File: src/rtl/serial_line_rx_if.sv
// Serial receive bundle: line input plus framed-word results.
// master drives the line; slave is the receiver.
interface serial_line_rx_if #(
    parameter int DATA_BITS = 8
);
    logic                 rx;
    logic [DATA_BITS-1:0] data_out;
    logic                 valid;
    logic                 frame_err;
    logic                 busy;

    modport master (
        output rx,
        input  data_out,
        input  valid,
        input  frame_err,
        input  busy
    );

    modport slave (
        input  rx,
        output data_out,
        output valid,
        output frame_err,
        output busy
    );
endinterface

File: src/rtl/serial_line_rx.sv
// Serial line receiver: 2-flop synchronizer, start/data/stop framing,
// one-cycle valid / frame_err strobes, break hold-off after a bad stop bit.
module serial_line_rx #(
    parameter int CLKS_PER_BIT = 16,
    parameter int DATA_BITS    = 8
) (
    input logic             clk,
    input logic             rst,
    serial_line_rx_if.slave bus
);
    localparam int CW = $clog2(CLKS_PER_BIT);
    localparam int BW = $clog2(DATA_BITS);

    // The IDLE detection cycle is the first clock of the half bit.
    localparam logic [CW-1:0] HALF_LAST = CW'(CLKS_PER_BIT / 2 - 2);
    localparam logic [CW-1:0] BIT_LAST  = CW'(CLKS_PER_BIT - 1);
    localparam logic [BW-1:0] IDX_LAST  = BW'(DATA_BITS - 1);
    localparam logic [CW-1:0] CNT_ONE   = CW'(1);
    localparam logic [BW-1:0] IDX_ONE   = BW'(1);

    typedef enum logic [2:0] {
        IDLE,
        START,
        DATA,
        STOP,
        BREAK
    } state_t;

    state_t               state;
    logic [1:0]           sync;
    logic                 rxs;
    logic [CW-1:0]        cnt;
    logic [BW-1:0]        idx;
    logic [DATA_BITS-1:0] shreg;
    logic [DATA_BITS-1:0] data_q;
    logic                 valid_q;
    logic                 ferr_q;
    logic                 busy_q;

    assign rxs = sync[1];

    always_ff @(posedge clk or posedge rst) begin
        if (rst) begin
            sync <= 2'b11;
        end else begin
            sync <= {sync[0], bus.rx};
        end
    end

    always_ff @(posedge clk or posedge rst) begin
        if (rst) begin
            state   <= IDLE;
            cnt     <= '0;
            idx     <= '0;
            shreg   <= '0;
            data_q  <= '0;
            valid_q <= 1'b0;
            ferr_q  <= 1'b0;
            busy_q  <= 1'b0;
        end else begin
            valid_q <= 1'b0;
            ferr_q  <= 1'b0;
            unique case (state)
                IDLE: begin
                    cnt <= '0;
                    if (!rxs) begin
                        state  <= START;
                        busy_q <= 1'b1;
                    end
                end
                START: begin
                    if (cnt == HALF_LAST) begin
                        cnt <= '0;
                        idx <= '0;
                        if (rxs) begin
                            state  <= IDLE;
                            busy_q <= 1'b0;
                        end else begin
                            state <= DATA;
                        end
                    end else begin
                        cnt <= cnt + CNT_ONE;
                    end
                end
                DATA: begin
                    if (cnt == BIT_LAST) begin
                        cnt   <= '0;
                        shreg <= {rxs, shreg[DATA_BITS-1:1]};
                        idx   <= idx + IDX_ONE;
                        if (idx == IDX_LAST) begin
                            state <= STOP;
                        end
                    end else begin
                        cnt <= cnt + CNT_ONE;
                    end
                end
                STOP: begin
                    if (cnt == BIT_LAST) begin
                        cnt <= '0;
                        if (rxs) begin
                            data_q  <= shreg;
                            valid_q <= 1'b1;
                            state   <= IDLE;
                            busy_q  <= 1'b0;
                        end else begin
                            ferr_q <= 1'b1;
                            state  <= BREAK;
                        end
                    end else begin
                        cnt <= cnt + CNT_ONE;
                    end
                end
                BREAK: begin
                    cnt <= '0;
                    if (rxs) begin
                        state  <= IDLE;
                        busy_q <= 1'b0;
                    end
                end
                default: begin
                    state  <= IDLE;
                    cnt    <= '0;
                    busy_q <= 1'b0;
                end
            endcase
        end
    end

    assign bus.data_out  = data_q;
    assign bus.valid     = valid_q;
    assign bus.frame_err = ferr_q;
    assign bus.busy      = busy_q;
endmodule

File: src/flat_wrapper.sv
// flat-port wrapper written by rule: the top's interface ports become plain ports
module serial_line_rx_flat 
#(
    parameter int CLKS_PER_BIT = 16,
    parameter int DATA_BITS    = 8
)
  (clk, rst, bus_rx, bus_data_out, bus_valid, bus_frame_err, bus_busy);
  serial_line_rx_if #(.DATA_BITS(DATA_BITS)) bus_i ();
  input logic clk;
  input logic rst;
  input wire logic [$bits(bus_i.rx)-1:0] bus_rx;
  output wire logic [$bits(bus_i.data_out)-1:0] bus_data_out;
  output wire logic [$bits(bus_i.valid)-1:0] bus_valid;
  output wire logic [$bits(bus_i.frame_err)-1:0] bus_frame_err;
  output wire logic [$bits(bus_i.busy)-1:0] bus_busy;
  assign bus_i.rx = bus_rx;
  assign bus_data_out = bus_i.data_out;
  assign bus_valid = bus_i.valid;
  assign bus_frame_err = bus_i.frame_err;
  assign bus_busy = bus_i.busy;
  serial_line_rx #(.CLKS_PER_BIT(CLKS_PER_BIT), .DATA_BITS(DATA_BITS)) u_core (.clk(clk), .rst(rst), .bus(bus_i));
endmodule
File: config.mk
export PLATFORM = ihp-sg13g2
export DESIGN_NAME = serial_line_rx_flat
export DESIGN_NICKNAME = d
export VERILOG_FILES = /design/src/rtl/serial_line_rx_if.sv /design/src/rtl/serial_line_rx.sv /design/src/flat_wrapper.sv
export SDC_FILE = /design/constraint.sdc
export NUM_CORES = 1
export LEC_CHECK = 0
export BUFFER_PORTS_ARGS = -buffer_cell sg13g2_buf_2
export CORE_MARGIN = 20
export CORE_UTILIZATION = 61
export CTS_CLUSTER_DIAMETER = 100
export DETAILED_ROUTE_END_ITERATION = 16
export PLACE_DENSITY = 0.84
export SLEW_MARGIN = 25
export SYNTH_ARGS = -nofsm -noshare
export SYNTH_HDL_FRONTEND = slang
export SYNTH_SLANG_ARGS = --single-unit
File: constraint.sdc
create_clock -name clk -period 1.9 [get_ports clk]
set_input_delay 0.19 -clock clk [delete_from_list [all_inputs] [get_ports clk]]
set_output_delay 0.19 -clock clk [all_outputs]
set_load 0.02 [all_outputs]
File: ihp-sg13g2_excerpts/config.mk
# Excerpt of ihp-sg13g2/config.mk
# A value set with ?= is a default, which the design's own settings replace.
export DONT_USE_CELLS += \
sg13g2_lgcp_1 \
sg13g2_sighold \
sg13g2_slgcp_1 \
sg13g2_dfrbp_2
export CORE_MARGIN ?= 17.5
export PLACE_DENSITY ?= 0.65
export MIN_ROUTING_LAYER    ?= Metal2
export MAX_ROUTING_LAYER    ?= Metal5
File: ihp-sg13g2_excerpts/tech.lef
# Excerpt of ihp-sg13g2/lef/sg13g2_tech.lef
LAYER Metal2
  TYPE ROUTING ;
  DIRECTION VERTICAL ;
  PITCH 0.48 ;
  WIDTH 0.20 ;
END Metal2
LAYER Metal3
  TYPE ROUTING ;
  DIRECTION HORIZONTAL ;
  PITCH 0.42 ;
  WIDTH 0.20 ;
END Metal3
LAYER Metal4
  TYPE ROUTING ;
  DIRECTION VERTICAL ;
  PITCH 0.48 ;
  WIDTH 0.20 ;
END Metal4
LAYER Metal5
  TYPE ROUTING ;
  DIRECTION HORIZONTAL ;
  PITCH 0.42 ;
  WIDTH 0.20 ;
END Metal5
# Excerpt of ihp-sg13g2/lef/sg13g2_stdcell.lef
SITE CoreSite
  CLASS CORE ;
  SIZE 0.48 BY 3.78 ;
END CoreSite
File: ihp-sg13g2_excerpts/setRC.tcl
# Excerpt of ihp-sg13g2/setRC.tcl
# kohm/um and pF/um, for estimates until the routed wires are extracted.
set_layer_rc -layer Metal2 -resistance 2.53519E-03 -capacitance 1.69121E-04
set_layer_rc -layer Metal3 -resistance 1.54329E-03 -capacitance 1.82832E-04
set_layer_rc -layer Metal4 -resistance 6.31424E-04 -capacitance 1.66454E-04
set_layer_rc -layer Metal5 -resistance 6.84051E-04 -capacitance 8.57431E-05
set_wire_rc -signal -resistance 2.07259E-03 -capacitance 1.73072E-04
set_wire_rc -clock -resistance 2.48603E-03 -capacitance 1.44812E-04
File: ihp-sg13g2_excerpts/cells.lib
/* Excerpt of the cell library that the flow read, with its values unchanged. Cells: for some kinds
   of gate, the type with the most instances after synthesis. Some cells of the worst setup path
   after layout are included. Delay tables are given for some arcs of that path, cut to the rows and
   columns near its slews and loads. Of an arc's conditions, only those that set its delay on the
   path are kept. Everything else is left out. */
/* ihp-sg13g2/lib/sg13g2_stdcell_typ_1p20V_25C.lib */
library (sg13g2_stdcell_typ_1p20V_25C) {
  delay_model : table_lookup;
  capacitive_load_unit (1,pf);
  leakage_power_unit : "1pW";
  time_unit : "1ns";
  voltage_unit : "1V";
  nom_temperature : 25;
  nom_voltage : 1.2;
  operating_conditions (sg13g2_stdcell_typ_1p20V_25C) {
    process : 1;
    temperature : 25;
    voltage : 1.2;
  }
  lu_table_template (TIMING_DELAY_7x7ds1) {
    variable_1 : input_net_transition;
    variable_2 : total_output_net_capacitance;
  }
  cell (sg13g2_dfrbpq_1) {
    area : 48.9888;
    cell_leakage_power : 510.516;
    pin (Q) {
      direction : "output";
      function : "IQ";
      max_capacitance : 0.3;
      timing () {
        related_pin : "CLK";
        timing_sense : non_unate;
        timing_type : rising_edge;
        cell_rise (TIMING_DELAY_7x7ds1) {
          index_1 ("0.0186, 0.0966");
          index_2 ("0.001, 0.0234, 0.039");
          values ( \
            "0.156312, 0.221556, 0.264872", \
            "0.193883, 0.259702, 0.303134" \
          );
        }
      }
    }
    pin (CLK) {
      direction : "input";
      capacitance : 0.00276968;
      rise_capacitance : 0.00296935;
      fall_capacitance : 0.00253673;
    }
    pin (D) {
      direction : "input";
      capacitance : 0.00141962;
      rise_capacitance : 0.00140953;
      fall_capacitance : 0.00142972;
    }
    pin (RESET_B) {
      direction : "input";
      capacitance : 0.00508666;
      rise_capacitance : 0.00509659;
      fall_capacitance : 0.00507838;
    }
    ff (IQ,IQN) {
      clear : "RESET_B'";
      clocked_on : "CLK";
      next_state : "D";
    }
  }
  cell (sg13g2_mux2_1) {
    area : 18.144;
    cell_leakage_power : 246.339;
    pin (X) {
      direction : "output";
      function : "(!S*A0)+(S*A1)";
      max_capacitance : 0.3;
      timing () {
        related_pin : "S";
        timing_sense : negative_unate;
        timing_type : combinational;
        when : "(A0 * !A1)";
        cell_fall (TIMING_DELAY_7x7ds1) {
          index_1 ("0.174, 0.3294, 0.6408");
          index_2 ("0.001, 0.0234");
          values ( \
            "0.193266, 0.259153", \
            "0.223782, 0.289763", \
            "0.268417, 0.334422" \
          );
        }
      }
    }
    pin (A0) {
      direction : "input";
      capacitance : 0.00278055;
      rise_capacitance : 0.00282301;
      fall_capacitance : 0.00273808;
    }
    pin (A1) {
      direction : "input";
      capacitance : 0.00288461;
      rise_capacitance : 0.0029269;
      fall_capacitance : 0.00284232;
    }
    pin (S) {
      direction : "input";
      capacitance : 0.00505031;
      rise_capacitance : 0.00509659;
      fall_capacitance : 0.00500403;
    }
  }
  cell (sg13g2_nand3_1) {
    area : 9.072;
    pin (Y) {
      direction : "output";
      function : "!(A*B*C)";
      max_capacitance : 0.3;
      timing () {
        related_pin : "C";
        timing_sense : negative_unate;
        timing_type : combinational;
        cell_fall (TIMING_DELAY_7x7ds1) {
          index_1 ("0.0966, 0.174");
          index_2 ("0.001, 0.0234");
          values ( \
            "0.0828929, 0.223763", \
            "0.099889, 0.250183" \
          );
        }
      }
    }
    pin (A) {
      direction : "input";
      capacitance : 0.00287977;
      rise_capacitance : 0.00291574;
      fall_capacitance : 0.0028438;
    }
    pin (B) {
      direction : "input";
      capacitance : 0.00300949;
      rise_capacitance : 0.00311491;
      fall_capacitance : 0.00290407;
    }
    pin (C) {
      direction : "input";
      capacitance : 0.00297917;
      rise_capacitance : 0.00310025;
      fall_capacitance : 0.00285809;
    }
  }
  cell (sg13g2_nor2_1) {
    area : 7.2576;
    cell_leakage_power : 82.9235;
    pin (Y) {
      direction : "output";
      function : "!(A+B)";
      max_capacitance : 0.3;
    }
    pin (A) {
      direction : "input";
      capacitance : 0.00304068;
      rise_capacitance : 0.00301218;
      fall_capacitance : 0.00306918;
    }
    pin (B) {
      direction : "input";
      capacitance : 0.00291906;
      rise_capacitance : 0.00299277;
      fall_capacitance : 0.00284534;
    }
  }
  cell (sg13g2_nor4_2) {
    area : 21.7728;
    pin (Y) {
      direction : "output";
      function : "!(A+B+C+D)";
      max_capacitance : 0.6;
      timing () {
        related_pin : "D";
        timing_sense : negative_unate;
        timing_type : combinational;
        cell_rise (TIMING_DELAY_7x7ds1) {
          index_1 ("0.0186, 0.0966, 0.174");
          index_2 ("0.001, 0.0468, 0.078");
          values ( \
            "0.0622659, 0.339914, 0.524625", \
            "0.0865372, 0.365531, 0.550956", \
            "0.10441, 0.392836, 0.578081" \
          );
        }
      }
    }
    pin (A) {
      direction : "input";
      capacitance : 0.00575888;
      rise_capacitance : 0.00569235;
      fall_capacitance : 0.0058254;
    }
    pin (B) {
      direction : "input";
      capacitance : 0.00571716;
      rise_capacitance : 0.00569981;
      fall_capacitance : 0.0057345;
    }
    pin (C) {
      direction : "input";
      capacitance : 0.00567206;
      rise_capacitance : 0.00570015;
      fall_capacitance : 0.00564397;
    }
    pin (D) {
      direction : "input";
      capacitance : 0.00553397;
      rise_capacitance : 0.00571868;
      fall_capacitance : 0.00534926;
    }
  }
  cell (sg13g2_or2_1) {
    area : 9.072;
    pin (X) {
      direction : "output";
      function : "(A+B)";
      max_capacitance : 0.3;
      timing () {
        related_pin : "B";
        timing_sense : positive_unate;
        timing_type : combinational;
        cell_fall (TIMING_DELAY_7x7ds1) {
          index_1 ("0.0186, 0.0966, 0.174");
          index_2 ("0.001, 0.0234, 0.039, 0.0648");
          values ( \
            "0.0860163, 0.150795, 0.186651, 0.244755", \
            "0.117977, 0.183621, 0.219802, 0.277703", \
            "0.140645, 0.207804, 0.244218, 0.302437" \
          );
        }
      }
    }
    pin (A) {
      direction : "input";
      capacitance : 0.00246875;
      rise_capacitance : 0.0024593;
      fall_capacitance : 0.00247819;
    }
    pin (B) {
      direction : "input";
      capacitance : 0.00229712;
      rise_capacitance : 0.00234896;
      fall_capacitance : 0.00224527;
    }
  }
}
After elaboration in Yosys (flattened, before gate mapping)

Index checks and enable logic that the tools add are counted.

Register bits after elaboration: 31
Latch bits: 0
RAM bits: 0
Memory bits (read-only): 0
Bits of input ports: 3
Output and inout port bits: 11
Word-level logic and storage cells: 59
Memories: 0

$add $sub $neg: 2
Multipliers: 0
Divide/modulo/power cells: 0
Order comparisons: 0
Equality and inequality tests: 13
Shift operators: 0
Multiplexer cells: 26
Bitwise operators: 1
Reduce and logical (&&, ||, !) cells: 8

Operators with widths:

| cell                  | number |
|---|---|
| $mux W3               | 9 |
| $pmux W3 S5           | 1 |
| $mux W1               | 10 |
| $ne A2 B1 Y1 const B  | 5 |
| $mux W4               | 2 |
| $pmux W4 S2           | 1 |
| $eq A3 B2 Y1 const B  | 2 |
| $eq A3 B3 Y1 const B  | 2 |
| $pmux W3 S2           | 1 |
| $reduce_and A3 Y1     | 2 |
| $reduce_and A6 Y1     | 1 |
| $pmux W1 S5           | 1 |
| $add A4 B1 Y4 const B | 1 |
| $eq A4 B3 Y1 const B  | 1 |
| $eq A4 B4 Y1 const B  | 1 |
| $reduce_and A4 Y1     | 1 |
| $add A3 B1 Y3 const B | 1 |
| $eq A3 B1 Y1 const B  | 1 |
| $logic_not A3 Y1      | 1 |
| $mux W2               | 1 |
| $ne A2 B2 Y1 const B  | 1 |
| $reduce_and A2 Y1     | 1 |
| $reduce_bool A2 Y1    | 1 |
| $reduce_or A2 Y1      | 1 |
| $not A1 Y1            | 1 |

Longest topological paths before layout

Depth after elaboration: 4
Depth in mapped cells: 5
Mapped depth without buffers: 4

Worst setup path after synthesis

No wires, ideal clock.

Path kind: flip-flop to flip-flop
Start: reg u_core.cnt[0]
End: reg u_core.data_q[0], in the netlist u_core.bus.data_out[0]
Arrival time: 1086 ps
Data required time: 1778 ps
Setup slack: 692 ps
Cell stages (with the launch flop): 6
Path buffers: 1
Clock period less this slack: 1208 ps
Path through: dfrbpq_1 -> nand3_1 -> or2_1 -> buf_4 -> nor4_2 -> mux2_1

Cells in the longest elaborated chain, start to end: 2

Ends and longest elaborated chain:

| what                        | RTL line              | RTL |
|---|---|---|
| start, declared             | serial_line_rx.sv:32  | `logic [CW-1:0] cnt;` |
| start signal, assigned      | serial_line_rx.sv:82  | `cnt <= cnt + CNT_ONE;` |
| start signal, assigned      | serial_line_rx.sv:94  | `cnt <= cnt + CNT_ONE;` |
| start signal, assigned      | serial_line_rx.sv:110 | `cnt <= cnt + CNT_ONE;` |
| $eq A4 B4 Y1                | serial_line_rx.sv:98  | `if (cnt == BIT_LAST) begin` |
| $reduce_and A3 Y1 (no line) | -                     |  |
| end signal, assigned        | serial_line_rx.sv:101 | `data_q <= shreg;` |
| end, declared               | serial_line_rx.sv:35  | `logic [DATA_BITS-1:0] data_q;` |

No other way between the ends.
A chain may end at the register's enable or synchronous reset.

Worst setup path after layout

Start: reg u_core.state[1]
End: reg u_core.data_q[0], in the netlist u_core.bus.data_out[0]

Cells in the longest elaborated chain, start to end: 2

Ends and longest elaborated chain:

| what                        | RTL line             | RTL |
|---|---|---|
| start, declared             | serial_line_rx.sv:29 | `state_t state;` |
| start signal, assigned      | serial_line_rx.sv:52 | `state <= IDLE;` |
| start signal, assigned      | serial_line_rx.sv:67 | `state <= START;` |
| start signal, assigned      | serial_line_rx.sv:76 | `state <= IDLE;` |
| $eq A3 B2 Y1                | serial_line_rx.sv:63 | `unique case (state)` |
| $reduce_and A3 Y1 (no line) | -                    |  |

No other way between the ends.

Use of the excerpt's cells after synthesis

Instances and area:

| library cell                  | number | area of all instances (sq um) |
|---|---|---|
| dfrbpq_1                      | 31     | 1518.7 |
| mux2_1                        | 15     | 272.2 |
| nor2_1                        | 9      | 65.3 |
| nand3_1                       | 2      | 18.1 |
| or2_1                         | 2      | 18.1 |
| nor4_2                        | 1      | 21.8 |
| types not in the excerpt (20) | 59     | 547.9 |
| total                         | 119    | 2462.1 |

Cell delays on the worst setup path of the routed design

With extracted wires. A load is pins plus wire; the timer also models wire resistance, so a delay can differ from the table's value at that load.

Path kind: flip-flop to flip-flop
Launch clock arrival: 0.2274 ns

Arc by arc:

| library cell | arc    | edges      | input wire delay (ns) | input slew (ns) | fanout | output load (pF) | cell delay (ns) |
|---|---|---|---|---|---|---|---|
| dfrbpq_1     | CLK->Q | rise->rise | 0.0000                | 0.0506          | 8      | 0.0334           | 0.2647 |
| nand3_1      | C->Y   | rise->fall | 0.0003                | 0.1409          | 3      | 0.0115           | 0.1610 |
| or2_1        | B->X   | fall->fall | 0.0001                | 0.1240          | 5      | 0.0256           | 0.1971 |
| nor4_2       | D->Y   | fall->rise | 0.0001                | 0.0922          | 8      | 0.0530           | 0.4005 |
| mux2_1       | S->X   | rise->fall | 0.0006                | 0.4846          | 1      | 0.0043           | 0.2557 |

Arrival time: 1.5076 ns
Data required time: 2.0068 ns
Setup slack: 0.4991 ns

==> results by group <==
Power and ir drop
  • P per Cell Area: 563 mW/mm²
  • Max IR drop VDD: 0.00342 V
  • Leakage power of the design: 85.9 nW
  • Power share of the sequential group: 0.705
  • P_sw: 322 µW
  • P_int: 1.19 mW
  • Combinational group share of total power: 0.143
  • Clock network power share: 0.152
  • Switching Share: 0.213

Routing
  • Routed Wire Length: 3640 µm
  • Number of nets still failing antenna checks after routing: 0
  • Post-DR vias/cell: 6.29
  • Average detailed-routed wire length per instance: 24.9 µm
  • Residual DRC count: 0
  • Initial DRC count: 52
  • Length of the first detailed-routing pass in iterations: 4
  • Total via count after detailed routing: 918

Layout
  • Final Instance Count excl. Fillers: 146
  • Synthesis-to-finish area growth: 9.14%
  • Filler cell count: 170
  • Antenna cell count: 0
  • Multi-input logic area: 873 µm²
  • Area used by sequential logic in the layout: 0.00152 mm²
  • Layout cell share with drive strength beyond 1: 0.171
  • Final #Nets: 150

Die
  • Die footprint: 0.0107 mm²
  • Die extent in x: 104 µm
  • Die extent in y: 104 µm
  • Boundary pin count: 14
  • Tap cells: 0
  • Placement Rows: 16
  • Std-Cell Core Area: 0.00383 mm²
  • Starting density of the core: 0.643

STA
  • Min cycle time layout: 1400 ps
  • Maximum achievable frequency: 0.714 GHz
  • Worst clock skew: 7.20 ps
  • Hold Vio Cnt, Final: 0
  • Finish-stage setup viols: 0
  • Relative slew slack: 0.807
  • Final Max Tran Viols: 0
  • Max-fanout violation count: 0
  • Actual slew at the worst max-slew pin: 485 ps
  • Final sum of negative setup slack: 0 ps
  • Final worst path period share: 0.737
  • Unrepaired setup endpoints after global routing: no

Critical path
  • Highest-delay cell along the critical path: sg13g2_nor4_2
  • Startpoint types: flop
  • Reg2Reg Depth: 4
  • Reg-to-reg setup timing slack: 500 ps
  • Maximum fanout encountered on the critical timing path: 8
  • Required time reported for the critical path endpoint: 2010 ps
  • WP data arrival: 1510 ps
  • Delay of the slowest cell on the worst path: 400 ps
  • Capturing point of the worst reg2reg path: u_core.bus.data_out[0]
  • Cell Chain, Critical Path: nand3_1, or2_1, nor4_2, mux2_1
  • Critical Path Sink Type: flop
  • Crit path buffers/inverters: 0
  • Reg-to-reg critical path startpoint: u_core.state[1]
  • Path type of the worst setup path: reg2reg
  • Category of cells accounting for the largest share of critical-path delay: simple AND/OR/NAND/NOR gates

Logic synthesis
  • Post-synthesis cell type count: 26
  • Ys Warns: 1
  • Top cell type by total area after synthesis: sg13g2_dfrbpq_1
  • Area share of the leading cell type in the synthesized netlist: 0.617
  • Mean instance size in the synthesized netlist: 20.7 µm²
  • Proportion of synthesized chip area in sequential cells: 0.617
  • Leading register cell type out of synthesis: sg13g2_dfrbpq_1
  • Cell types occupying the most area after synthesis: sg13g2_dfrbpq_1 (62%), sg13g2_mux2_1 (11%), sg13g2_o21ai_1 (2.9%)
  • Post-synthesis cell count: 119
  • Post-synth design cell area: 0.00246 mm²
  • Syn_nets: 122
  • Post-synthesis register bit count: 31

Clock tree
  • Number of hold-repair buffers added at the cts stage: 0
  • Skew-Pair Late Insertion Delay: 230 ps
  • Number of clock sinks: 31
  • Cell at the root of the clock tree: sg13g2_buf_2
  • Worst-path clk slew: 50 ps
  • H-tree depth reported by CTS: 3
  • Maximum buffer depth of the clock tree: 2
  • TritonCTS Buffers: 9
  • Post-CTS Repair Setup Buffers: 0
  • TritonCTS clock tree: done
  • Number of instances resized during post-cts repair: 0

Place
  • Buffers on Ports: 13
  • Number of cells after detailed placement: 136
  • Hpwl dp: 2670 µm
  • Routability congestion estimate from global placement: 0.491

Status
  • Run status: completed

Flow run
  • Max_cap viols: 0

Min path
  • Startpoint of the most critical hold path: bus_rx
  • Terminating pin of the worst hold path: u_core.sync[0]
  • Depth of the worst hold-timing path: 2
  • Class of the most critical hold timing path: in2reg

Global route
  • Number of global-route vias before repair: 981
  • Overall overflow remaining after global route: 0
  • Largest net degree at the start of global routing: 9
  • Overall routing resource usage: 0.0527
  • Global-route wire length before repair: 5980 µm
  • Antenna violations before repair: 0
[metal layers]
metal   wire [µm]  up-vias  track usage
Metal1          -      490            -
Metal2       1970      416        0.138
Metal3       1590       12       0.0807
Metal4         84        0            0
Metal5          0        -            0
[stage by stage]
| step | setup slack (ps) | util | area [µm²] | total power [mW] | hold WS (ps) |
|---|---|---|---|---|---|
| 2_1_floorplan | 692 | - | 2460 | 1.23 | 184 |
| 3_3_place_gp | 598 | 0.679 | 2600 | 1.28 | 185 |
| 3_5_place_dp | 502 | 0.679 | 2600 | 1.29 | 188 |
| 4_1_cts | 486 | 0.701 | 2690 | 1.52 | 52.0 |
| 5_1_grt | 406 | 0.701 | 2690 | 1.57 | 32.4 |
| 6_report | 499 | 0.701 | 2690 | 1.51 | 61.4 |
[cell usage after synthesis (2+ instances only)]
cell type / number
sg13g2_and2_1: 3
sg13g2_nor2_1: 9
sg13g2_nor2b_1: 2
sg13g2_a21oi_1: 6
sg13g2_inv_1: 6
sg13g2_nand2b_1: 5
sg13g2_or2_1: 2
sg13g2_nand2_1: 8
sg13g2_buf_1: 2
sg13g2_nand3_1: 2
sg13g2_dfrbpq_1: 31
sg13g2_a22oi_1: 2
sg13g2_o21ai_1: 8
sg13g2_xnor2_1: 2
sg13g2_mux2_1: 15
sg13g2_nor3_1: 6
[kinds of logic after synthesis]
logic type	Yosys count	share of synthesized area
and+or+nand+nor	43	0.161
DFF	31	0.617
AOI/OAI and AO/OA	17	0.0656
muxes	15	0.111
buffers and inverters	10	0.0287
xor gates and xnor gates	3	0.0177
[power groups by stage]
| stage | Sequential (mW) | Combinational, mW | Clock, mW |
|---|---|---|---|
| 6_report | 1.07 | 0.216 | 0.230 |
| 5_1_grt | 1.07 | 0.242 | 0.259 |
| 4_1_cts | 1.07 | 0.216 | 0.236 |
| 3_5_place_dp | 1.08 | 0.214 | 0 |
| 3_3_place_gp | 1.07 | 0.204 | 0 |
| 2_1_floorplan | 1.06 | 0.169 | 0 |
[registers in the layout (all words and copies together), names as in the netlist]
signal                cells
u_core.bus.data_out       8
u_core.shreg              8
u_core.cnt                4
u_core.idx                3
u_core.state              3
u_core.sync               2
u_core.bus.busy           1
u_core.bus.frame_err      1
u_core.bus.valid          1
[worst max-delay path by stage]
stage | from | end | cells after the start
finish | u_core.state[1] | u_core.bus.data_out[0] | 4
global route | u_core.state[1] | u_core.bus.data_out[0] | 4
CTS | u_core.state[1] | u_core.bus.data_out[0] | 4
detailed placement | u_core.state[1] | u_core.bus.data_out[0] | 4
global placement | u_core.cnt[0] | u_core.bus.data_out[4] | 4
floorplan | u_core.cnt[0] | u_core.bus.data_out[0] | 5
[cells in the final DEF (no fill, tap or decap), types with 2 or more instances in the layout]
master	count
sg13g2_nand2b_1	5
sg13g2_nand3_1	2
sg13g2_or2_1	2
sg13g2_buf_2	22
sg13g2_mux2_1	15
sg13g2_a22oi_1	2
sg13g2_nor2_1	9
sg13g2_o21ai_1	8
sg13g2_and2_1	3
sg13g2_nor2b_1	2
sg13g2_dfrbpq_1	31
sg13g2_nand2_1	8
sg13g2_a21oi_1	6
sg13g2_inv_1	7
sg13g2_buf_1	8
sg13g2_nor3_1	6
sg13g2_xnor2_1	2
[layout make-up]
class	count	area share
Inverter	6	0.0122
Timing Repair Buffer	21	0.0655
Clock buffer	9	0.0304
Multi-Input combinational cell	78	0.325
Clock inverter	1	0.00203
Sequential cell	31	0.565
Power figures use the tool's default switching activity.
